## src/rtl/brightness_slew_if.sv

```systemverilog
// brightness_slew_if: raw brightness sample valid/ready channel.
interface brightness_slew_if;
    logic [15:0] sample_in;
    logic        sample_valid;
    logic        sample_ready;

    modport master (
        output sample_in,
        output sample_valid,
        input  sample_ready
    );

    modport slave (
        input  sample_in,
        input  sample_valid,
        output sample_ready
    );
endinterface

```

## src/rtl/brightness_slew.sv

```systemverilog
// brightness_slew: box-car average, clamp and slew-limit the dimmer level.
// Optional MOTION_HOLD_EN adds a motion-triggered full-brightness hold.
module brightness_slew #(
    parameter int AVG_LOG2   = 2,
    parameter int TICK_DIV   = 500_000,
    parameter int STEP       = 8,
    parameter int MAX_LEVEL  = 510,
    parameter int HOLD_TICKS = 64
) (
    input  logic             sys_clk,
    input  logic             rst,
    brightness_slew_if.slave s_if,
`ifdef MOTION_HOLD_EN
    input  logic             motion,
`endif
    output logic [15:0]      brightness,
    output logic [15:0]      target,
    output logic             at_max,
    output logic             at_min
);
    localparam int NSMP = 1 << AVG_LOG2;
    localparam int CW   = AVG_LOG2 + 1;
    localparam int AW   = 16 + AVG_LOG2;
    localparam int TW   = $clog2(TICK_DIV);
    localparam logic [15:0] MAXL = 16'(MAX_LEVEL);
    localparam logic [15:0] STP  = 16'(STEP);

    typedef enum logic {S_ACCEPT, S_AVERAGE} state_t;

    state_t        r_state;
    state_t        w_state_nxt;
    logic [AW-1:0] r_acc;
    logic [CW-1:0] r_cnt;
    logic [TW-1:0] r_tick;
    logic [15:0]   r_bright;
    logic [15:0]   r_target;
    logic          r_at_max;
    logic          r_at_min;
    logic          w_ready;
    logic          w_hs;
    logic          w_tick;
    logic [CW-1:0] w_cnt_inc;
    logic [15:0]   w_avg;
    logic [15:0]   w_gap;
    logic [15:0]   w_slew;
    logic [15:0]   w_bright_nxt;

    assign w_hs      = s_if.sample_valid & (r_state == S_ACCEPT);
    assign w_cnt_inc = r_cnt + 1'b1;
    assign w_tick    = (r_tick == TW'(TICK_DIV - 1));
    assign w_avg     = 16'(r_acc >> AVG_LOG2);

    always_ff @(posedge sys_clk or posedge rst) begin
        if (rst) r_state <= S_ACCEPT;
        else     r_state <= w_state_nxt;
    end

    always_comb begin
        w_state_nxt = r_state;
        w_ready     = 1'b0;
        unique case (r_state)
            S_ACCEPT: begin
                w_ready = 1'b1;
                if (w_hs && (w_cnt_inc == CW'(NSMP)))
                    w_state_nxt = S_AVERAGE;
            end
            S_AVERAGE: w_state_nxt = S_ACCEPT;
        endcase
    end

    // Compare before subtracting so the unsigned gap never wraps.
    always_comb begin
        w_gap  = '0;
        w_slew = r_bright;
        if (r_bright < r_target) begin
            w_gap  = r_target - r_bright;
            w_slew = (w_gap > STP) ? r_bright + STP : r_target;
        end else if (r_bright > r_target) begin
            w_gap  = r_bright - r_target;
            w_slew = (w_gap > STP) ? r_bright - STP : r_target;
        end
    end

`ifdef MOTION_HOLD_EN
    localparam int HW = $clog2(HOLD_TICKS + 1);
    logic          r_motion_d;
    logic [HW-1:0] r_hold;
    logic          w_motion_edge;

    assign w_motion_edge = motion & ~r_motion_d;

    always_ff @(posedge sys_clk or posedge rst) begin
        if (rst) begin
            r_motion_d <= 1'b0;
            r_hold     <= '0;
        end else begin
            r_motion_d <= motion;
            if (w_motion_edge)
                r_hold <= HW'(HOLD_TICKS);
            else if ((r_hold != '0) && w_tick)
                r_hold <= r_hold - 1'b1;
        end
    end

    always_comb begin
        w_bright_nxt = w_tick ? w_slew : r_bright;
        if (w_motion_edge)
            w_bright_nxt = MAXL;
        else if (r_hold != '0)
            w_bright_nxt = r_bright;
    end
`else
    always_comb begin
        w_bright_nxt = w_tick ? w_slew : r_bright;
    end
`endif

    always_ff @(posedge sys_clk or posedge rst) begin
        if (rst) begin
            r_acc    <= '0;
            r_cnt    <= '0;
            r_tick   <= '0;
            r_bright <= '0;
            r_target <= '0;
            r_at_max <= 1'b0;
            r_at_min <= 1'b1;
        end else begin
            r_tick <= w_tick ? '0 : r_tick + 1'b1;
            if (r_state == S_AVERAGE) begin
                r_target <= (w_avg > MAXL) ? MAXL : w_avg;
                r_acc    <= '0;
                r_cnt    <= '0;
            end else if (w_hs) begin
                r_acc <= r_acc + AW'(s_if.sample_in);
                r_cnt <= w_cnt_inc;
            end
            r_bright <= w_bright_nxt;
            r_at_max <= (w_bright_nxt == MAXL);
            r_at_min <= (w_bright_nxt == 16'd0);
        end
    end

    assign s_if.sample_ready = w_ready;
    assign brightness        = r_bright;
    assign target            = r_target;
    assign at_max            = r_at_max;
    assign at_min            = r_at_min;
endmodule

```

## src/flat_wrapper.sv

```systemverilog
// flat-port wrapper written by rule: the top's interface ports become plain ports
module brightness_slew_flat 
#(
    parameter int AVG_LOG2   = 2,
    parameter int TICK_DIV   = 500_000,
    parameter int STEP       = 8,
    parameter int MAX_LEVEL  = 510,
    parameter int HOLD_TICKS = 64
)
  (sys_clk, rst, brightness, target, at_max, at_min, s_if_sample_in, s_if_sample_valid, s_if_sample_ready);
  brightness_slew_if s_if_i ();
  input  logic sys_clk;
  input  logic rst;
  output logic [15:0] brightness;
  output logic [15:0] target;
  output logic at_max;
  output logic at_min;
  input wire logic [$bits(s_if_i.sample_in)-1:0] s_if_sample_in;
  input wire logic [$bits(s_if_i.sample_valid)-1:0] s_if_sample_valid;
  output wire logic [$bits(s_if_i.sample_ready)-1:0] s_if_sample_ready;
  assign s_if_i.sample_in = s_if_sample_in;
  assign s_if_i.sample_valid = s_if_sample_valid;
  assign s_if_sample_ready = s_if_i.sample_ready;
  brightness_slew #(.AVG_LOG2(AVG_LOG2), .TICK_DIV(TICK_DIV), .STEP(STEP), .MAX_LEVEL(MAX_LEVEL), .HOLD_TICKS(HOLD_TICKS)) u_core (.sys_clk(sys_clk), .rst(rst), .s_if(s_if_i), .brightness(brightness), .target(target), .at_max(at_max), .at_min(at_min));
endmodule
```

## config.mk

```make
export PLATFORM = asap7
export DESIGN_NAME = brightness_slew_flat
export DESIGN_NICKNAME = d
export VERILOG_FILES = /design/src/rtl/brightness_slew_if.sv /design/src/rtl/brightness_slew.sv /design/src/flat_wrapper.sv
export SDC_FILE = /design/constraint.sdc
export NUM_CORES = 1
export LEC_CHECK = 0
export BUFFER_PORTS_ARGS = -buffer_cell BUFx2_ASAP7_75t_R
export CORE_MARGIN = 1
export CORE_UTILIZATION = 55
export CORNER = BC
export DETAILED_ROUTE_END_ITERATION = 10
export PLACE_DENSITY = 0.77
export SKIP_CTS_REPAIR_TIMING = 1
export SKIP_LAST_GASP = 1
export SLEW_MARGIN = 10
export SYNTH_ARGS = -nofsm -noshare
export SYNTH_HDL_FRONTEND = slang
export SYNTH_SLANG_ARGS = --single-unit
```

## constraint.sdc

```tcl
# times in ps, capacitances in fF
create_clock -name sys_clk -period 390 [get_ports sys_clk]
set_clock_uncertainty 15 [all_clocks]
set_input_delay 78 -clock sys_clk [delete_from_list [all_inputs] [get_ports sys_clk]]
set_output_delay 78 -clock sys_clk [all_outputs]
set_load 5 [all_outputs]
```

After elaboration in Yosys (flattened, before gate mapping)
Cells that the tools add are included.
{ "op_classes": {"addsub": 7, "n_lt_le_gt_ge": 5, "n_eq_ne": 3, "mux": 14, "n_bitwise": 2, "reduce_logical": 3} }
{ "op_table": {"columns": ["operator", "count"], "rows": [
  ["$mux 16", 6],
  ["$mux 18", 2],
  ["$gt 16x4->1 const B", 2],
  ["$sub 16x16->16", 2],
  ["$add 19x1->19 const B", 1],
  ["$eq 19x19->1 const B", 1],
  ["$mux 19", 1],
  ["$add 18x16->18", 1],
  ["$add 16x4->16 const B", 1],
  ["$eq 16x9->1 const B", 1],
  ["$gt 16x16->1", 1],
  ["$gt 16x9->1 const B", 1],
  ["$logic_not 16->1", 1],
  ["$lt 16x16->1", 1],
  ["$sub 16x4->16 const B", 1],
  ["$mux 3", 2],
  ["$add 3x1->3 const B", 1],
  ["$eq 3x3->1 const B", 1],
  ["$mux 1", 2],
  ["$pmux 1 s2", 1],
  ["$reduce_bool 2->1", 1],
  ["$and 1x1->1", 1],
  ["$logic_and 1x1->1", 1],
  ["$not 1->1", 1]
]} }
{ "word_totals": {"register_bits": 75, "in_bits": 19, "output_inout_bits": 35} }

Logic depth before layout (Yosys ltp)
{ "depth": {"ltp_word": 7, "ltp_mapped": 17, "ltp_nobuf": 16} }

Worst setup path after synthesis
OpenSTA, ideal clock, no wires.
{ "synth_path": {"path_kind": "in2reg", "from": "in s_if_sample_in[3]", "to": "reg u_core.r_acc[17]", "setup_time_ps": 14.6, "arrival_ps": 397.6, "path_slack_ps": -37.2, "path_stages": 16, "path_cell_list": "INVx1 OR2x2 OA31x2 AO221x1 AND4x1 OR3x1 AOI221x1 OR3x1 AND3x1 AO221x1 MAJx2 MAJx2 FAx1 OR3x1 XOR2x2 AND2x2"} }
{ "synth_via": {"elab_chain_len": 3} }
{ "synth_rtl": {"columns": ["element", "line", "text"], "rows": [
  ["start: declaration", "flat_wrapper.sv:18", "input wire logic [$bits(s_if_i.sample_in)-1:0] s_if_sample_in;"],
  ["$add 18x16->18", "brightness_slew.sv:134", "r_acc <= r_acc + AW'(s_if.sample_in);"],
  ["$mux 18", "brightness_slew.sv:133", "end else if (w_hs) begin"],
  ["$mux 18", "brightness_slew.sv:129", "if (r_state == S_AVERAGE) begin"],
  ["end signal: assignment", "brightness_slew.sv:134", null],
  ["end: declaration", "brightness_slew.sv:32", "logic [AW-1:0] r_acc;"]
]} }
Every way passes these cells. The select of a mux whose other input is x is not followed.
A chain may end at the register's enable or synchronous reset.

Worst setup path in the final report
{ "layout_path": {"from": "reg u_core.r_target[7] (netlist: u_core.target[7])", "to": "reg u_core.r_at_max (netlist: u_core.at_max)"} }
{ "layout_via": {"elab_chain_len": 7, "elab_cells_between_ends": 12, "cone_classes": "add/sub: 2; order compare: 4; eq/ne: 1; mux: 5"} }
{ "layout_rtl": {"columns": ["element", "line", "text"], "rows": [
  ["start: declaration", "brightness_slew.sv:36", "logic [15:0] r_target;"],
  ["start signal: assignment", "brightness_slew.sv:130", "r_target <= (w_avg > MAXL) ? MAXL : w_avg;"],
  ["$sub 16x16->16", "brightness_slew.sv:79", "w_gap = r_bright - r_target;"],
  ["$gt 16x4->1", "brightness_slew.sv:80", "w_slew = (w_gap > STP) ? r_bright - STP : r_target;"],
  ["$mux 16", "brightness_slew.sv:80", null],
  ["$mux 16", "brightness_slew.sv:78", "end else if (r_bright > r_target) begin"],
  ["$mux 16 (*)", "brightness_slew.sv:75", "if (r_bright < r_target) begin"],
  ["$mux 16 (*)", "brightness_slew.sv:114", "w_bright_nxt = w_tick ? w_slew : r_bright;"],
  ["$eq 16x9->1 (*)", "brightness_slew.sv:138", "r_at_max <= (w_bright_nxt == MAXL);"],
  ["end signal: assignment", "brightness_slew.sv:138", null],
  ["end: declaration", "brightness_slew.sv:37", "logic r_at_max;"]
]} }
Mark *: on every way between the ends. The rest lies on a longest branch, timed or not.

==> run summary <==
STA
---------------------------------------------------------------------------------
Final min period ...................................................     408.9 ps
Slew of the pin with the lowest slew margin ........................     216.1 ps
Relative slew slack ................................................       32.48%
Max-slew violation total from the final report .....................            0
Setup repair after global routing missed its margin ................          yes
Crit path setup slack, layout ......................................    -18.93 ps
Number of hold violations in the final report ......................            0
# setup viols final ................................................            5
Maximum achievable frequency .......................................     2445 MHz
Tcrit/Tclk final ...................................................       104.9%

DIE
---------------------------------------------------------------------------------
Starting Density ...................................................       56.03%
CORE AREA ..........................................................  169.4 sq um
Die height .........................................................     15.14 um
Total Die Area .....................................................  229.1 sq um
Die width ..........................................................     15.14 um
Rows ...............................................................           48
Count of pins on the block boundary ................................           54

FINAL LAYOUT
---------------------------------------------------------------------------------
Final antenna diode count ..........................................            0
Filler cells .......................................................          869
Finished layout cell area ..........................................  119.2 sq um
Final core utilization .............................................       70.39%
Most common cell after layout, fill and taps aside ................. BUFx3_ASAP7_75t_R
Synth-to-layout area growth ........................................       25.61%
Fraction of layout cells with a size suffix above 1 ................       48.40%
Cell Count, Final, Fillers Out .....................................         1094
Final net count ....................................................         1014
Commonest cells after routing, fill and taps aside ................. BUFx3_ASAP7_75t_R (174), DFFASRHQNx1_ASAP7_75t_R (68), TIEHIx1_ASAP7_75t_R (68)

SYNTH
---------------------------------------------------------------------------------
Proportion of synthesized chip area in sequential cells ............       27.16%
Post-synth top area share ..........................................       27.16%
Adder-cell area share of the yosys netlist .........................       2.089%
Fraction of synthesis flops using an asynchronous set or reset pin .       100.0%
Dominant cells by area after synthesis ............................. DFFASRHQNx1_ASAP7_75t_R (27%), XNOR2x2_ASAP7_75t_R (6.6%), NAND2x1_ASAP7_75t_R (5.0%)
Main combinational cell family by area after synthesis ............. simple AND/OR/NAND/NOR gates
Biggest area consumer among synthesized cells ...................... DFFASRHQNx1_ASAP7_75t_R
Flip-flop and latch count after synthesis ..........................           68
Number of instances in the synthesized netlist .....................          727
Primary flip-flop cell chosen by synthesis mapping ................. DFFASRHQNx1_ASAP7_75t_R
Simple-gate share of the synthesized area ..........................       27.41%
Synth unique cells .................................................           50
Xor and xnor fraction of the mapped netlist area ...................       9.863%
Share of the synthesized area in compound gates (AO/OA/AOI/OAI) ....       25.01%
Number of warnings issued by yosys .................................            1
Combined area of all synthesized cells .............................  94.90 sq um
Syn avg cell area .................................................. 0.1305 sq um

PWR
---------------------------------------------------------------------------------
Power Total ........................................................     1.475 mW
Leakage ............................................................     84.30 nW
Peak VDD IR ........................................................      4518 uV
Power density over the cells ....................................... 12380 nW/um^2

CLOCK NETWORK
---------------------------------------------------------------------------------
TritonCTS clock tree ...............................................        built
Clock buffers created by TritonCTS .................................            9
Source-to-sink clock delay at the later pin of the worst-skew pair .        48 ps
Cell at the root of the clock tree ................................. BUFx4_ASAP7_75t_R
Deepest clock path buffer count ....................................            2
CTS clock-pin slew for the worst setup and hold paths ..............        19 ps
TritonCTS Sinks ....................................................           68
Htree depth ........................................................            3

GRT
---------------------------------------------------------------------------------
Sum of overflow across all layers after global routing .............            0
Number of global-route vias before repair ..........................         7580
First-pass GRT wire length .........................................     3.695 mm
Aggregate global-route resource usage ..............................       12.50%
Largest net degree at the start of global routing ..................           60

SETUP PATH
---------------------------------------------------------------------------------
Worst EP required ..................................................       409 ps
End point of the critical path ..................................... u_core.at_max
Launching element of the worst setup path .......................... u_core.target[7]
Origin of the critical flop-to-flop path ........................... u_core.target[7]
Destination of the worst register-to-register timing path .......... u_core.at_max
Critical path start-end classification .............................      reg2reg
Minimum setup slack among reg-to-reg paths .........................       -19 ps
Critical Path Source Type ..........................................         flop
Number of cells on the worst reg-to-reg path .......................           14
Endpoint type of the worst setup path ..............................         flop
Maximum fanout along the worst path ................................            8
Crit path DAT ......................................................       428 ps

ROUTING
---------------------------------------------------------------------------------
Total wire length ..................................................     2.341 mm
Number of detailed-routing iterations run before antenna repair ....            4
Per-cell routed wire length ........................................     2.140 um
Length of routed wiring on M2 ......................................       765 um
Total number of vias ...............................................         8290
M4 WL ..............................................................       278 um
Number of DRC violations after detailed routing ....................            0
DRT antenna net count ..............................................            0
Vias per std cell ..................................................        7.578
Number of DRC markers after the initial detailed-route iteration ...          230
Wire length on M3 ..................................................     1.236 mm

PLACE
---------------------------------------------------------------------------------
Final weighted congestion of routability-driven global placement ...       0.6136
Placed instance count ..............................................         1065
Area after detailed placement ......................................  115.7 sq um
Final HPWL DP ......................................................     1.880 mm
Number of buffers inserted by port buffering .......................           46

STATUS
---------------------------------------------------------------------------------
Failing checks ..................................................... setup timing
Run status ......................................................... finished with violations

FLOW RUN
---------------------------------------------------------------------------------
Max_cap viols ......................................................            0

MIN PATH
---------------------------------------------------------------------------------
Type of the worst min-delay path ...................................      reg2reg

[worst min-delay path by stage]
stage / startpoint / cells past startpoint / slack (ps) / end
floorplan: u_core.r_tick[0] / 0 / 23 / u_core.r_tick[0]
global placement: u_core.r_cnt[2] / 1 / 29 / u_core.r_state
detailed placement: u_core.r_tick[0] / 1 / 30 / u_core.r_tick[0]
CTS: u_core.r_cnt[2] / 1 / 30 / u_core.r_state
global route: u_core.r_cnt[2] / 1 / 32 / u_core.r_state
finish: u_core.r_cnt[2] / 1 / 29 / u_core.r_state
[stage by stage]
step | TNS, ps | worst slack, ps | hold slack, ps
finish | -61.11 | -18.93 | 29.38
global route | -89.34 | -23.47 | 32.16
CTS | -66.46 | -19.61 | 29.65
detailed placement | -237.5 | -56.82 | 30.44
global placement | -194.0 | -51.77 | 28.51
floorplan | -74.85 | -29.26 | 23.05
[synth_stat cells, types with 26 or more instances]
| master | instances |
|---|---|
| NAND2x1_ASAP7_75t_R | 54 |
| AO21x1_ASAP7_75t_R | 26 |
| DFFASRHQNx1_ASAP7_75t_R | 68 |
| AND2x2_ASAP7_75t_R | 45 |
| OA211x2_ASAP7_75t_R | 30 |
| AND3x1_ASAP7_75t_R | 46 |
| XNOR2x2_ASAP7_75t_R | 39 |
| OA21x2_ASAP7_75t_R | 30 |
| INVx1_ASAP7_75t_R | 63 |
| OR3x1_ASAP7_75t_R | 42 |
| BUFx2_ASAP7_75t_R | 31 |
[final cells by class]
class	instances	area [sq um]	share of cell area [%]
multi-input combinational	535	61.57	51.65
timing repair buffer	228	19.74	16.56
sequential	68	25.78	21.62
clock inverter	5	0.6998	0.5871
inverter	76	3.951	3.315
tie	75	3.281	2.752
clock buffer	11	1.385	1.162
tap	96	2.799	2.348
[layer usage]
| layer | part of all wire [%] | GRT usage (%) |
|---|---|---|
| M7 | 0 | 0 |
| M6 | 0.085 | 0 |
| M5 | 2.5 | 2.687 |
| M4 | 12 | 3.621 |
| M3 | 53 | 27.37 |
| M2 | 33 | 26.65 |
[report_power, final]
group          switching [mW]  internal, mW
combinational           0.414         0.500
sequential             0.0680         0.284
clock                   0.110        0.0995
total                   0.592         0.883
[flip-flops by register name, summed over array words and instances (netlist names)]
name               count
u_core.target          9
u_core.r_tick         19
u_core.brightness     16
u_core.r_cnt           3
u_core.at_max          1
u_core.r_state         1
u_core.r_acc          18
u_core.at_min          1
[critical path: stages, from the launching register on]
cell and delay (ps):
DFFASRHQNx1_ASAP7_75t_R 57, BUFx3_ASAP7_75t_R 25, XOR2x2_ASAP7_75t_R 23, OR4x1_ASAP7_75t_R 28
BUFx3_ASAP7_75t_R 21, OA211x2_ASAP7_75t_R 25, XNOR2x2_ASAP7_75t_R 24, AND5x1_ASAP7_75t_R 43
BUFx3_ASAP7_75t_R 21, AND3x1_ASAP7_75t_R 18, OA211x2_ASAP7_75t_R 20, AO21x1_ASAP7_75t_R 15
OAI21x1_ASAP7_75t_R 8, OR5x1_ASAP7_75t_R 36, NOR3x1_ASAP7_75t_R 11
[kinds of logic (layout without fill, tap and decap cells)]
kind of cell	after synthesis	in the layout
AOI/OAI and AO/OA	187	187
xor gates and xnor gates	58	58
buffers and inverters	122	320
and+or+nand+nor	276	276
other	2	75
DFF	68	68
adders and majority gates	14	14
No activity file was read; power rests on OpenSTA's default activity.
